File: src/rtl/imem_uart_loader.sv
// UART program loader: receives an 8N1 framed byte stream (0xA5, COUNT, data words)
// and writes big-endian 32-bit words into instruction memory, holding the CPU until done.
module imem_uart_loader #(
  parameter int CLKS_PER_BIT = 868,
  parameter int ADDR_WIDTH   = 10
) (
  input  logic                  Clk,
  input  logic                  Rst,
  input  logic                  RxD,
  output logic                  IM_WrEn,
  output logic [ADDR_WIDTH-1:0] IM_WrAddr,
  output logic [31:0]           IM_WrData,
  output logic                  CpuHold,
  output logic                  Done,
  output logic                  Error
);

  localparam int              CNT_W     = $clog2(CLKS_PER_BIT);
  localparam logic [CNT_W-1:0] BIT_LAST  = CNT_W'(CLKS_PER_BIT - 1);
  localparam logic [CNT_W-1:0] HALF_LAST = CNT_W'(CLKS_PER_BIT / 2 - 1);
  localparam logic [7:0]       HEADER    = 8'hA5;
  localparam logic [16:0]      CAPACITY  = 17'(2 ** ADDR_WIDTH);

  typedef enum logic [1:0] {
    RX_IDLE,
    RX_START,
    RX_DATA,
    RX_STOP
  } rxState_t;

  typedef enum logic [2:0] {
    LD_IDLE,
    LD_CNT_HI,
    LD_CNT_LO,
    LD_DATA,
    LD_WRITE,
    LD_DONE
  } ldState_t;

  rxState_t r_rxState, w_rxNext;
  ldState_t r_ldState, w_ldNext;

  logic                  r_rxMeta, r_rxSync, r_rxPrev;
  logic [CNT_W-1:0]      r_clkCnt;
  logic [2:0]            r_bitIdx;
  logic [7:0]            r_shift;
  logic [7:0]            r_byte;
  logic                  r_byteValid, r_frameErr;

  logic [7:0]            r_countHi;
  logic [15:0]           r_count;
  logic [ADDR_WIDTH-1:0] r_addr;
  logic [16:0]           r_written;
  logic [1:0]            r_byteIdx;
  logic [23:0]           r_assembly;
  logic                  r_wrEn;
  logic [ADDR_WIDTH-1:0] r_wrAddr;
  logic [31:0]           r_wrData;
  logic                  r_cpuHold, r_done, r_error;

  logic                  w_fallEdge, w_halfTick, w_bitTick;
  logic                  w_header, w_countZero, w_countBig, w_lastWord;
  logic [15:0]           w_count;

  assign w_fallEdge  = r_rxPrev & ~r_rxSync;
  assign w_halfTick  = (r_clkCnt == HALF_LAST);
  assign w_bitTick   = (r_clkCnt == BIT_LAST);

  assign w_header    = r_byteValid && (r_byte == HEADER);
  assign w_count     = {r_countHi, r_byte};
  assign w_countZero = (w_count == 16'd0);
  assign w_countBig  = ({1'b0, w_count} > CAPACITY);
  assign w_lastWord  = ((r_written + 17'd1) == {1'b0, r_count});

  // RxD idles high, so the synchronizer and edge history reset to 1 to avoid a false start.
  always_ff @(posedge Clk or negedge Rst) begin
    if (!Rst) begin
      r_rxMeta <= 1'b1;
      r_rxSync <= 1'b1;
      r_rxPrev <= 1'b1;
    end else begin
      r_rxMeta <= RxD;
      r_rxSync <= r_rxMeta;
      r_rxPrev <= r_rxSync;
    end
  end

  always_ff @(posedge Clk or negedge Rst) begin
    if (!Rst) r_rxState <= RX_IDLE;
    else      r_rxState <= w_rxNext;
  end

  always_comb begin
    w_rxNext = r_rxState;
    unique case (r_rxState)
      RX_IDLE:  if (w_fallEdge) w_rxNext = RX_START;
      RX_START: if (w_halfTick) w_rxNext = r_rxSync ? RX_IDLE : RX_DATA;
      RX_DATA:  if (w_bitTick && (r_bitIdx == 3'd7)) w_rxNext = RX_STOP;
      RX_STOP:  if (w_bitTick) w_rxNext = RX_IDLE;
      default:  w_rxNext = RX_IDLE;
    endcase
  end

  // Bit timing counts from the mid-start sample, so every later sample lands mid-bit.
  always_ff @(posedge Clk or negedge Rst) begin
    if (!Rst) begin
      r_clkCnt    <= '0;
      r_bitIdx    <= 3'd0;
      r_shift     <= 8'd0;
      r_byte      <= 8'd0;
      r_byteValid <= 1'b0;
      r_frameErr  <= 1'b0;
    end else begin
      r_byteValid <= 1'b0;
      r_frameErr  <= 1'b0;
      unique case (r_rxState)
        RX_IDLE: begin
          r_clkCnt <= '0;
          r_bitIdx <= 3'd0;
        end
        RX_START: begin
          r_clkCnt <= w_halfTick ? '0 : r_clkCnt + 1'b1;
        end
        RX_DATA: begin
          if (w_bitTick) begin
            r_clkCnt <= '0;
            r_shift  <= {r_rxSync, r_shift[7:1]};
            r_bitIdx <= r_bitIdx + 3'd1;
          end else begin
            r_clkCnt <= r_clkCnt + 1'b1;
          end
        end
        RX_STOP: begin
          if (w_bitTick) begin
            r_clkCnt <= '0;
            if (r_rxSync) begin
              r_byteValid <= 1'b1;
              r_byte      <= r_shift;
            end else begin
              r_frameErr  <= 1'b1;
            end
          end else begin
            r_clkCnt <= r_clkCnt + 1'b1;
          end
        end
        default: r_clkCnt <= '0;
      endcase
    end
  end

  always_ff @(posedge Clk or negedge Rst) begin
    if (!Rst) r_ldState <= LD_IDLE;
    else      r_ldState <= w_ldNext;
  end

  // A framing error aborts any in-progress load; DONE is the only state it leaves alone.
  always_comb begin
    w_ldNext = r_ldState;
    unique case (r_ldState)
      LD_IDLE, LD_DONE: begin
        if (w_header) w_ldNext = LD_CNT_HI;
      end
      LD_CNT_HI: begin
        if (r_frameErr)       w_ldNext = LD_IDLE;
        else if (r_byteValid) w_ldNext = LD_CNT_LO;
      end
      LD_CNT_LO: begin
        if (r_frameErr) begin
          w_ldNext = LD_IDLE;
        end else if (r_byteValid) begin
          if (w_countZero)     w_ldNext = LD_DONE;
          else if (w_countBig) w_ldNext = LD_IDLE;
          else                 w_ldNext = LD_DATA;
        end
      end
      LD_DATA: begin
        if (r_frameErr)                               w_ldNext = LD_IDLE;
        else if (r_byteValid && (r_byteIdx == 2'd3))  w_ldNext = LD_WRITE;
      end
      LD_WRITE: begin
        w_ldNext = w_lastWord ? LD_DONE : LD_DATA;
      end
      default: w_ldNext = LD_IDLE;
    endcase
  end

  always_ff @(posedge Clk or negedge Rst) begin
    if (!Rst) begin
      r_countHi  <= 8'd0;
      r_count    <= 16'd0;
      r_addr     <= '0;
      r_written  <= 17'd0;
      r_byteIdx  <= 2'd0;
      r_assembly <= 24'd0;
      r_wrEn     <= 1'b0;
      r_wrAddr   <= '0;
      r_wrData   <= 32'd0;
      r_cpuHold  <= 1'b1;
      r_done     <= 1'b0;
      r_error    <= 1'b0;
    end else begin
      r_wrEn <= 1'b0;
      if (r_frameErr) r_error <= 1'b1;
      unique case (r_ldState)
        LD_IDLE, LD_DONE: begin
          if (w_header) begin
            r_error   <= 1'b0;
            r_cpuHold <= 1'b1;
            r_done    <= 1'b0;
          end
        end
        LD_CNT_HI: begin
          if (r_byteValid) r_countHi <= r_byte;
        end
        LD_CNT_LO: begin
          if (r_byteValid) begin
            r_count   <= w_count;
            r_addr    <= '0;
            r_written <= 17'd0;
            r_byteIdx <= 2'd0;
            if (w_countZero) begin
              r_done    <= 1'b1;
              r_cpuHold <= 1'b0;
            end else if (w_countBig) begin
              r_error   <= 1'b1;
            end
          end
        end
        LD_DATA: begin
          if (r_byteValid) begin
            r_assembly <= {r_assembly[15:0], r_byte};
            r_byteIdx  <= r_byteIdx + 2'd1;
            if (r_byteIdx == 2'd3) begin
              r_wrEn   <= 1'b1;
              r_wrAddr <= r_addr;
              r_wrData <= {r_assembly, r_byte};
            end
          end
        end
        LD_WRITE: begin
          r_addr    <= r_addr + 1'b1;
          r_written <= r_written + 17'd1;
          if (w_lastWord) begin
            r_done    <= 1'b1;
            r_cpuHold <= 1'b0;
          end
        end
        default: r_wrEn <= 1'b0;
      endcase
    end
  end

  assign IM_WrEn   = r_wrEn;
  assign IM_WrAddr = r_wrAddr;
  assign IM_WrData = r_wrData;
  assign CpuHold   = r_cpuHold;
  assign Done      = r_done;
  assign Error     = r_error;

endmodule

File: config.mk
export PLATFORM = asap7
export DESIGN_NAME = imem_uart_loader
export DESIGN_NICKNAME = d
export VERILOG_FILES = /design/src/rtl/imem_uart_loader.sv
export SDC_FILE = /design/constraint.sdc
export NUM_CORES = 1
export LEC_CHECK = 0
export CORE_UTILIZATION = 60
export CORNER = TC
export CTS_CLUSTER_DIAMETER = 20
export CTS_CLUSTER_SIZE = 8
export DETAILED_ROUTE_END_ITERATION = 10
export DONT_BUFFER_PORTS = 1
export PLACE_DENSITY = 0.89
export SLEW_MARGIN = 40
export SYNTH_ARGS = -nofsm -noshare
export SYNTH_HDL_FRONTEND = slang
export SYNTH_SLANG_ARGS = --single-unit
File: constraint.sdc
# times in ps, capacitances in fF
create_clock -name Clk -period 590 [get_ports Clk]
set_input_delay 118 -clock Clk [delete_from_list [all_inputs] [get_ports Clk]]
set_output_delay 118 -clock Clk [all_outputs]
set_load 3 [all_outputs]
* After elaboration in Yosys (flattened, before gate mapping) *
Cells that the tools add are included.

operators by class
  $add $sub $neg = 5
  magnitude comparators = 1
  equal/unequal tests = 27
  mux-type cells = 54
  bitwise logic cells = 2
  reductions and logical operators = 24

operator list
  operator               number
  $pmux 17 s2            1
  $mux 10                3
  $mux 3                 10
  $pmux 10 s3            1
  $mux 1                 22
  $add 10x1->10 const B  2
  $ne 2x2->1 const B     10
  $pmux 10 s2            1
  $add 17x1->17 const B  1
  $eq 17x16->1           1
  $mux 17                1
  $gt 16x11->1 const B   1
  $logic_not 16->1       1
  $mux 2                 8
  $pmux 3 s5             1
  $reduce_and 2->1       6
  $eq 10x10->1 const B   1
  $eq 10x9->1 const B    1
  $eq 3x3->1 const B     3
  $ne 3x3->1 const B     3
  $reduce_and 3->1       3
  $eq 8x8->1 const B     1
  $pmux 2 s4             1
  $reduce_and 4->1       2
  19 further kinds       28

storage, ports and cells
  register bits after elaboration = 162
  input bits = 3
  word-level logic and storage cells = 136

* Depth between registers and ports, before layout *
Gate-level depths: netlist of run 1.

  depth in word-level cells = 6
  depth in mapped cells = 10

* Worst setup path before layout of run 1 *
OpenSTA, ideal clock, no wires.

  path kind = register -> register
  start point = register r_written[2]
  end point = register r_ldState[2]
  setup time = 27.0 ps
  arrival = 358.1 ps
  slack = 205.0 ps
  cell stages (with the launch flop) = 8
  buffers on the path = 0
  period minus slack after synthesis = 385.0 ps
  cells stage by stage = DFFASRHQNx1 OR4x2 OR4x1 XOR2x2 XNOR2x2 OR5x1 OR4x1 AOI22x1

between the ends
  word-level cells in the longest chain between the ends = 4

ends and longest elaborated chain
  element                 line  source
  start, declared         53    logic [16:0] r_written;
  start signal, assigned  242   r_written <= r_written + 17'd1;
  $add 17x1->17           73    assign w_lastWord = ((r_written + 17'd1) == {1'b0, r_count});
  $eq 17x16->1            73
  $mux 3                  181   w_ldNext = w_lastWord ? LD_DONE : LD_DATA;
  $pmux 3 s5              159   unique case (r_ldState)
  end signal, assigned    153   else r_ldState <= w_ldNext;
  end, declared           41    ldState_t r_ldState, w_ldNext;

Every way passes these cells.
A chain may end at the register's enable or synchronous reset.

* Final worst setup path of run 1 *
  start point = register r_written[1]
  end point = register r_ldState[2]

Same word-level chain as after synthesis.

==> reports/metrics.csv, run 1 <==
stage,metric,value,unit
status,status,"finished, final reports clean",
power,power_per_cell_area,3770,mW/mm^2
finish,syn2layout_area_growth,11.0,%
global_routing,grt_start_max_net_pins,163,
power,leakagePower,103,nW
timing,maxSlewViolCount,0,
logic_synthesis,synth_seq_cells,162,
flow_run,cap_violations,0,
finish,drive_above_1_share,0.207,
finish,final_nets,936,
finish,n_antenna_cell,0,
logic_synthesis,async_flop_share,1.00,
floorplanning,die_w,16.1,um
worst_setup_path,crit_fanout,15,
cts,clk_pin_slew,18,ps
floorplanning,start_util,0.616,
cts,cts_resized,0,
floorplanning,dieArea,259,um^2
global_routing,grt_usage,0.0995,
cts,cts_tree,done,
timing,period_share,0.728,
timing,final-hold-violation-count,0,
cts,clk_latency,85,ps
power,ir_drop,0.00181,V
global_routing,grt-ovfl-total,0,
hold_path,hold_class,in -> async,
timing,fin_ws,160,ps
cts,cts_hold_buf,0,
cts,htree_levels,4,
placement,dp_hpwl,1.44,mm
detailed_routing,route.detailed.drc,0,
detailed_routing,routed_via_density,7.43,
floorplanning,pin_count,49,
worst_setup_path,r2r_cells,7,
cts,cts_buffer_depth,2,
timing,fin_worst_skew,5.68,ps
floorplanning,die_h,16.1,um
worst_setup_path,critPathArrivalTime,489,ps
detailed_routing,wirelength,2.11,mm
cts,clkSinkCount,162,
finish,finish.utilization,0.685,
worst_setup_path,start_kind,flip-flop,
placement,portBuffers,0,
detailed_routing,drtPass1Iterations,4,
logic_synthesis,synth_ff_type,DFFASRHQNx1,
logic_synthesis,synth_seq_area_share,0.515,
timing,setup_tns,0,ps
worst_setup_path,crit_type,reg -> reg,
cts,ctsRootBufferMaster,BUFx4,
detailed_routing,drt_iter0_markers,178,
worst_setup_path,timing.rr.end,r_ldState[2],
cts,cts_inserted_buffers,17,
timing,rsz0062_at_grt,false,
worst_setup_path,r2r_setup_slack,160,ps
timing,max_freq,2330,MHz
power,power.total,0.000499,W
logic_synthesis,synth_area,119,um^2
detailed_routing,vias,7786,
detailed_routing,routedWlPerCell,2.01,um
worst_setup_path,r2r-start,r_written[1],
worst_setup_path,cp.required,650,ps
global_routing,grt_pass1_wl,3.41,mm
timing,min_period,430,ps
cts,cts_setup_buffers,0,
logic_synthesis,ys_warn_count,1,
logic_synthesis,syn_area_per_cell,0.151,um^2
timing,tightest_slew,207,ps
placement,place_congestion,0.570,
global_routing,first_global_vias,6855,
floorplanning,rows,51,
timing,hold_ws,7.09,ps
worst_setup_path,end_kind,flip-flop,
placement,dp_slack,167,ps
timing,slew_headroom,0.354,
timing,setup_violations,0,
logic_synthesis,synthCells,789,
logic_synthesis,yosysUniqueCellTypes,38,
floorplanning,coreArea,193,um^2
detailed_routing,ant_nets,0,
-- layer usage --
metal | vias up | share of wire | wire length, um | track usage
M1 | 2780 | - | - | -
M2 | 4361 | 0.34 | 719 | 0.233
M3 | 586 | 0.53 | 1110 | 0.207
M4 | 59 | 0.11 | 237 | 0.0259
M5 | 0 | 0.019 | 40 | 0.0211
M6 | 0 | 0 | 0 | 0
M7 | - | 0 | 0 | 0
-- cells in the mapped netlist (4+ instances only) --
master       instances  share of area
AND2x2              33          0.024
AO32x1               7         0.0069
BUFx2               43          0.026
OR4x1               13          0.011
NOR2x1              20          0.015
XOR2x2              10          0.013
OR5x1                5         0.0049
OA21x2              75          0.064
AO21x1              33          0.024
AND4x1               9         0.0077
OR2x2               15          0.011
OR3x1               31          0.023
XNOR2x2              9          0.012
OAI21x1             23          0.023
AND3x1              55          0.040
AOI21x1             58          0.057
AOI211x1             4         0.0059
INVx1               88          0.032
DFFASRHQNx1        162           0.52
NAND2x1             67          0.049
AND5x1               4         0.0039
-- per-stage QoR --
| step | std cells | area (um^2) |
|---|---|---|
| after floorplan | 950 | 126 |
| after global placement | 1011 | 126 |
| after detailed placement | 1015 | 127 |
| after CTS | 1047 | 132 |
| after global routing | 1048 | 132 |
| final | 1048 | 132 |
-- state kept, by name (all words and copies together) (netlist names), 8 cells and up --
register    cells
r_assembly     24
r_byte          8
r_count        16
IM_WrAddr      10
r_countHi       8
r_clkCnt       10
r_written      17
r_addr         10
IM_WrData      32
r_shift         8
-- power breakdown --
group	leakage, nW	internal (W)	switching (W)
clock network	6.70	0.000134	0.000136
logic	73.6	0.0000111	0.0000253
registers	22.9	0.000184	0.00000863
-- cell type report --
| cell class | count | area [um^2] |
|---|---|---|
| well taps | 102 | 2.97 |
| fillers | 869 | 61.0 |
| flip-flops and latches | 162 | 61.4 |
| clock buffers | 19 | 3.51 |
| inverters | 88 | 3.86 |
| repair buffers | 12 | 1.66 |
| tie cells | 162 | 7.09 |
| clock inverters | 13 | 1.68 |
| multi-input cells | 490 | 50.2 |
-- kinds of logic (layout without fill, tap and decap cells) --
family	Yosys count	after routing	synth area share
buffers and inverters	136	132	0.0635
xor gates and xnor gates	19	19	0.0256
and+or+nand+nor	258	258	0.197
AOI/OAI and AO/OA	213	213	0.198
other	1	162	0.000367
DFF	162	162	0.515
-- layout by cell type (no fill, tap or decap), types with 5 or more instances in the layout --
master       count
DFFASRHQNx1    162
XOR2x2          10
XNOR2x2          9
OR3x1           31
BUFx3            6
OR5x1            5
NAND2x1         67
AND4x1           9
INVx1           87
NOR2x1          20
OR2x2           15
AND3x1          55
TIEHIx1        162
AND2x2          33
AO21x1          33
AO32x1           7
AOI21x1         58
OA21x2          75
OR4x1           13
OAI21x1         23
BUFx10          16
-- worst max-delay path: stages, from the launching register on --
cell and delay, ps:
DFFASRHQNx1 87, OR4x2 83, OR4x1 48, XOR2x2 37, XNOR2x2 34, OR5x1 54
OR4x1 44, AOI22x1 16
-- worst max path at each step --
stage,startpoint,end,slack (ps),depth (start not counted)
floorplan,r_written[2],r_ldState[2],205,7
global placement,r_written[1],r_ldState[2],170,7
detailed placement,r_written[1],r_ldState[2],167,7
CTS,r_written[1],r_ldState[2],164,7
global route,r_written[1],r_ldState[2],151,7
finish,r_written[1],r_ldState[2],160,7
Power figures use the tool's default switching activity.
==> run 2: changes to the inputs <==
Clock period 590 ps to 400 ps, I/O delays scaled along.
==> run 2 against run 1 <==
Effect of this change:
- flip-flop and latch count unchanged
- combinational power increased by 72%
- first-iteration DRC count increased by 56%
- clock power increased by 54%
- register-to-register slack got worse by 150 ps
- routed wire length increased by 3.8%
- global-route usage increased by 0.15 points
- largest cell class unchanged
- largest power group unchanged
==> reports/metrics.csv, run 2 (synthesis gave the netlist of run 1 again) <==
stage,metric,value,unit,change
power,ir_drop,0.00286,V,was 0.00181 V
worst_setup_path,start_kind,flip-flop,,unchanged
cts,ctsRootBufferMaster,BUFx4,,unchanged
worst_setup_path,crit_type,reg -> reg,,unchanged
global_routing,grt_pass1_wl,3.44,mm,was 3.41 mm
placement,dp.cells,1035,,was 1015
detailed_routing,drtPass1Iterations,4,,unchanged
finish,syn2layout_area_growth,13.8,%,was 11.0%
detailed_routing,routed_via_density,7.26,,was 7.43
cts,htree_levels,4,,unchanged
timing,max_freq,2580,MHz,was 2330 MHz
finish,n_antenna_cell,0,,unchanged
worst_setup_path,critical_path.startpoint,r_written[3],,was r_written[1]
detailed_routing,route.detailed.drc,0,,unchanged
worst_setup_path,cp.required,461,ps,was 650 ps
timing,min_period,387,ps,was 430 ps
worst_setup_path,end_kind,flip-flop,,unchanged
placement,place_area,128,um^2,was 127 um^2
finish,final_cell_mix,"DFFASRHQNx1 (162), TIEHIx1 (162), INVx1 (87)",,unchanged
status,status,"finished, final reports clean",,unchanged
finish,finish.utilization,0.701,,was 0.685
floorplanning,coreArea,193,um^2,unchanged
detailed_routing,routedWlPerCell,2.03,um,was 2.01 um
finish,drive_above_1_share,0.228,,was 0.207
detailed_routing,ant_nets,0,,unchanged
finish,largest_reg_flops,32,,unchanged
floorplanning,die_h,16.1,um,unchanged
placement,dp_hpwl,1.51,mm,was 1.44 mm
floorplanning,dieArea,259,um^2,unchanged
power,power_per_cell_area,5610,mW/mm^2,was 3770 mW/mm^2
timing,rsz0062_at_grt,false,,unchanged
cts,cts_tree,done,,unchanged
cts,clk_pin_slew,19,ps,was 18 ps
timing,setup_violations,0,,unchanged
global_routing,grt_usage,0.101,,was 0.0995
global_routing,grt_start_max_net_pins,163,,unchanged
worst_setup_path,cpLargestDelayFamily,simple AND/OR/NAND/NOR gates,,unchanged
worst_setup_path,crit_chain,"OR4x2, BUFx3, OR3x1, XNOR2x2, AO21x1, OR5x1, OR4x1, AOI22x1",,"was OR4x2, OR4x1, XOR2x2, XNOR2x2, OR5x1, OR4x1, AOI22x1"
detailed_routing,vias,7802,,was 7786
floorplanning,start_util,0.616,,unchanged
placement,portBuffers,0,,unchanged
cts,cts_buffer_depth,2,,unchanged
timing,maxSlewViolCount,0,,unchanged
cts,clkSinkCount,162,,unchanged
placement,dp_slack,-1.98,ps,was 167 ps
hold_path,hold_class,in -> async,,unchanged
timing,tightest_slew,115,ps,was 207 ps
timing,fin_ws,12.7,ps,was 160 ps
worst_setup_path,r2r-start,r_written[3],,was r_written[1]
floorplanning,pin_count,49,,unchanged
worst_setup_path,r2r_setup_slack,13,ps,was 160 ps
finish,final_nets,962,,was 936
floorplanning,die_w,16.1,um,unchanged
worst_setup_path,timing.critical_path.buf_inv,1,,was 0
finish,instances_no_fill,1074,,was 1048
finish,nFillCells,828,,was 869
worst_setup_path,slowest_delay,64,ps,was 87 ps
floorplanning,rows,51,,unchanged
finish,final_area,136,um^2,was 132 um^2
cts,clk_latency,89,ps,was 85 ps
timing,final-hold-violation-count,0,,unchanged
timing,slew_headroom,0.641,,was 0.354
worst_setup_path,r2r_cells,8,,was 7
cts,cts_inserted_buffers,17,,unchanged
detailed_routing,drt_iter0_markers,277,,was 178
timing,fin_worst_skew,9.53,ps,was 5.68 ps
worst_setup_path,crit_slowest_cell,DFFASRHQNx1,,unchanged
placement,place_congestion,0.578,,was 0.570
worst_setup_path,setup.worst_path.end,r_ldState[2],,unchanged
worst_setup_path,critical_path_depth,8,,was 7
worst_setup_path,critPathArrivalTime,448,ps,was 489 ps
detailed_routing,wirelength,2.19,mm,was 2.11 mm
global_routing,first_global_vias,7004,,was 6855
power,leakagePower,109,nW,was 103 nW
power,power.total,0.000760,W,was 0.000499 W
timing,period_share,0.968,,was 0.728
flow_run,cap_violations,0,,unchanged
worst_setup_path,timing.rr.end,r_ldState[2],,unchanged
worst_setup_path,crit_fanout,6,,was 15
global_routing,grt-ovfl-total,0,,unchanged
-- run 2: changes by cell type in the layout (fill, tap and decap cells not counted), moves of 2 or more --
cell    change
BUFx6f      -2
INVx5       -3
BUFx2       +2
BUFx3      +24
INVx8       +2
-- run 2: power breakdown --
part           total (W)  leakage, nW  switching, W  internal [W]
clock           0.000415         7.19      0.000206      0.000209
sequential      0.000283         22.9     0.0000107      0.000272
combinational  0.0000627         78.6     0.0000427     0.0000199
total           0.000760          109      0.000259      0.000500
-- run 2: metal layers --
metal | vias up | wire [um] | global-route usage
M7 | - | 0 | 0
M3 | 541 | 1180 | 0.216
M6 | 0 | 0 | 0
M4 | 51 | 242 | 0.0223
M5 | 0 | 37 | 0.0209
M1 | 2832 | - | -
M2 | 4378 | 727 | 0.233
-- run 2: area by class of cell --
class | count | area (um^2) | area share
Tap cell | 102 | 2.97 | 0.0219
Sequential cell | 162 | 61.4 | 0.453
Inverter | 88 | 3.86 | 0.0285
Timing Repair Buffer | 38 | 4.18 | 0.0309
Clock buffer | 19 | 3.65 | 0.0269
Multi-Input combinational cell | 490 | 50.2 | 0.370
Tie cell | 162 | 7.09 | 0.0523
Clock inverter | 13 | 2.25 | 0.0166
-- run 2: repair_timing --
action	in CTS	in global routing
setup buffers	1	0
setup endpoints to repair	1	0
hold endpoints to repair	163	36
hold buffers	3	1
-- run 2: how the worst min path moves through the flow --
| stage | startpoint | to | depth (start not counted) |
|---|---|---|---|
| 3_5_place_dp | r_rxMeta | r_rxSync | 1 |
| 2_1_floorplan | r_rxMeta | r_rxSync | 1 |
| 3_3_place_gp | r_rxMeta | r_rxSync | 1 |
| 6_report | Rst | r_assembly[3] | 2 |
| 4_1_cts | RxD | r_rxMeta | 2 |
| 5_1_grt | Rst | r_assembly[3] | 2 |
-- run 2: stage by stage --
step                      hold WS [ps]  TNS, ps
after CTS                         10.1        0
after floorplan                   46.6        0
after global routing              2.48        0
final                             5.24        0
after detailed placement          48.7    -1.98
after global placement            48.2        0
==> run 3: changes to the inputs <==
Settings changed: CORE_UTILIZATION 60 to 30, PLACE_DENSITY 0.89 to 0.57.
==> run 3 against run 2 <==
Effect of this change:
- utilization is 35 points lower
- worst setup slack better by 7.0 ps
- largest cell class unchanged
- via count down 2.1%
- critical endpoint unchanged
- critical path type unchanged
- power down 1.8%
- routed wire length up 2.9%
==> reports/metrics.csv, run 3 (synthesis gave the netlist of run 1 again) <==
stage,metric,value,unit,change
timing,setup_violations,0,,unchanged
timing,rsz0062_at_grt,false,,unchanged
cts,ctsRootBufferMaster,BUFx4,,unchanged
power,leakagePower,109,nW,about the same
cts,cts_hold_buf,5,,was 3
worst_setup_path,start_kind,flip-flop,,unchanged
placement,place_congestion,0.545,,was 0.578
detailed_routing,drtPass1Iterations,4,,unchanged
finish,n_antenna_cell,0,,unchanged
worst_setup_path,critical_path.startpoint,r_written[3],,unchanged
detailed_routing,route.detailed.drc,0,,unchanged
worst_setup_path,r2r_cells,7,,was 8
detailed_routing,vias,7636,,was 7802
timing,setup_tns,0,ps,unchanged
flow_run,cap_violations,0,,unchanged
global_routing,grt_start_max_net_pins,162,,was 163
global_routing,grt-ovfl-total,0,,unchanged
timing,period_share,0.951,,was 0.968
placement,dp_hpwl,1.53,mm,was 1.51 mm
global_routing,first_global_vias,6659,,was 7004
cts,cts_setup_buffers,0,,was 1
hold_path,hold_class,in -> async,,unchanged
power,ir_drop,0.00269,V,was 0.00286 V
cts,cts_inserted_buffers,17,,unchanged
finish,largest_reg_flops,32,,unchanged
cts,clk_pin_slew,17,ps,was 19 ps
cts,cts_buffer_depth,2,,unchanged
timing,max_freq,2630,MHz,was 2580 MHz
detailed_routing,drt_iter0_markers,165,,was 277
finish,syn2layout_area_growth,14.6,%,was 13.8%
timing,final-hold-violation-count,0,,unchanged
worst_setup_path,critPathArrivalTime,444,ps,was 448 ps
placement,portBuffers,0,,unchanged
timing,tightest_slew,124,ps,was 115 ps
finish,drive_above_1_share,0.231,,was 0.228
floorplanning,die_w,21.9,um,was 16.1 um
floorplanning,die_h,21.9,um,was 16.1 um
floorplanning,pin_count,49,,unchanged
floorplanning,start_util,0.304,,was 0.616
finish,final_nets,965,,was 962
worst_setup_path,timing.rr.end,r_ldState[2],,unchanged
placement,dp.cells,1081,,was 1035
worst_setup_path,crit_type,reg -> reg,,unchanged
worst_setup_path,setup.worst_path.end,r_ldState[2],,unchanged
timing,maxSlewViolCount,0,,unchanged
detailed_routing,ant_nets,0,,unchanged
detailed_routing,wirelength,2.25,mm,was 2.19 mm
timing,min_period,380,ps,was 387 ps
worst_setup_path,cp.required,464,ps,was 461 ps
cts,clkSinkCount,162,,unchanged
worst_setup_path,end_kind,flip-flop,,unchanged
floorplanning,rows,73,,was 51
cts,htree_levels,4,,unchanged
cts,cts_tree,done,,unchanged
floorplanning,coreArea,392,um^2,was 193 um^2
timing,fin_worst_skew,6.52,ps,was 9.53 ps
cts,clk_latency,87,ps,was 89 ps
global_routing,grt_usage,0.0577,,was 0.101
worst_setup_path,r2r_setup_slack,20,ps,was 13 ps
detailed_routing,routedWlPerCell,2.01,um,was 2.03 um
global_routing,grt_pass1_wl,3.56,mm,was 3.44 mm
status,status,"finished, final reports clean",,unchanged
worst_setup_path,r2r-start,r_written[3],,unchanged
detailed_routing,routed_via_density,6.81,,was 7.26
floorplanning,dieArea,481,um^2,was 259 um^2
power,power_per_cell_area,5470,mW/mm^2,was 5610 mW/mm^2
finish,instances_no_fill,1121,,was 1074
worst_setup_path,crit_fanout,9,,was 6
timing,slew_headroom,0.613,,was 0.641
finish,final_cell_mix,"DFFASRHQNx1 (162), TIEHIx1 (162), INVx1 (87)",,unchanged
finish,nFillCells,1808,,was 828
## run 3: cell count changes in the layout (fill, tap and decap cells not counted), sizes merged
| cell | change |
|---|---|
| CKINVDC | -3 |
| BUF | +3 |
| INV | +3 |
## run 3: cell type report
type                       instances  area, um^2  area share
timing repair buffer              41        4.75      0.0348
clock inverter                    13        1.49      0.0109
multi-input combinational        490        50.2       0.367
tie                              162        7.09      0.0519
tap                              146        4.26      0.0312
sequential                       162        61.4       0.450
inverter                          88        3.86      0.0283
clock buffer                      19        3.51      0.0257
## run 3: routing by layer
layer,share of wire,global-route usage,vias up,routed length [um]
M7,0,0,-,0
M6,0,0,0,0
M5,0.016,0.0128,0,37
M4,0.069,0.0156,38,154
M3,0.47,0.106,359,1060
M2,0.44,0.150,4401,997
M1,-,-,2838,-
## run 3: where the power goes
group | leakage, nW | total [W] | switching (W) | internal, W
Clock | 6.74 | 0.000399 | 0.000202 | 0.000198
Sequential | 22.9 | 0.000282 | 0.00000974 | 0.000272
Combinational | 79.6 | 0.0000653 | 0.0000432 | 0.0000220
## run 3: worst min-delay path by stage
| stage | slack [ps] | startpoint | endpoint |
|---|---|---|---|
| 6_report | 6 | Rst | CpuHold |
| 5_1_grt | 0.2 | Rst | CpuHold |
| 4_1_cts | 3 | Rst | CpuHold |
| 3_5_place_dp | 48 | r_rxMeta | r_rxSync |
| 3_3_place_gp | 47 | r_rxMeta | r_rxSync |
| 2_1_floorplan | 47 | r_rxMeta | r_rxSync |
## run 3: metrics by stage
step	total power (W)	setup WS, ps	cell area [um^2]	utilization	hold WS [ps]
final	0.000746	19.7	137	0.349	5.52
after global routing	0.000774	12.3	137	0.349	0.223
after CTS	0.000749	19.9	135	0.345	3.27
after detailed placement	0.000340	19.7	130	0.331	47.6
after global placement	0.000339	21.3	130	0.331	47.3
after floorplan	0.000336	15.0	126	-	46.6
## run 3: worst max-delay path: stages (launching register included)
cell         delay, ps
DFFASRHQNx1         61
OR4x2               65
OR4x1               45
XOR2x2              38
XNOR2x2             35
OR5x1               55
OR4x1               44
AOI22x1             15
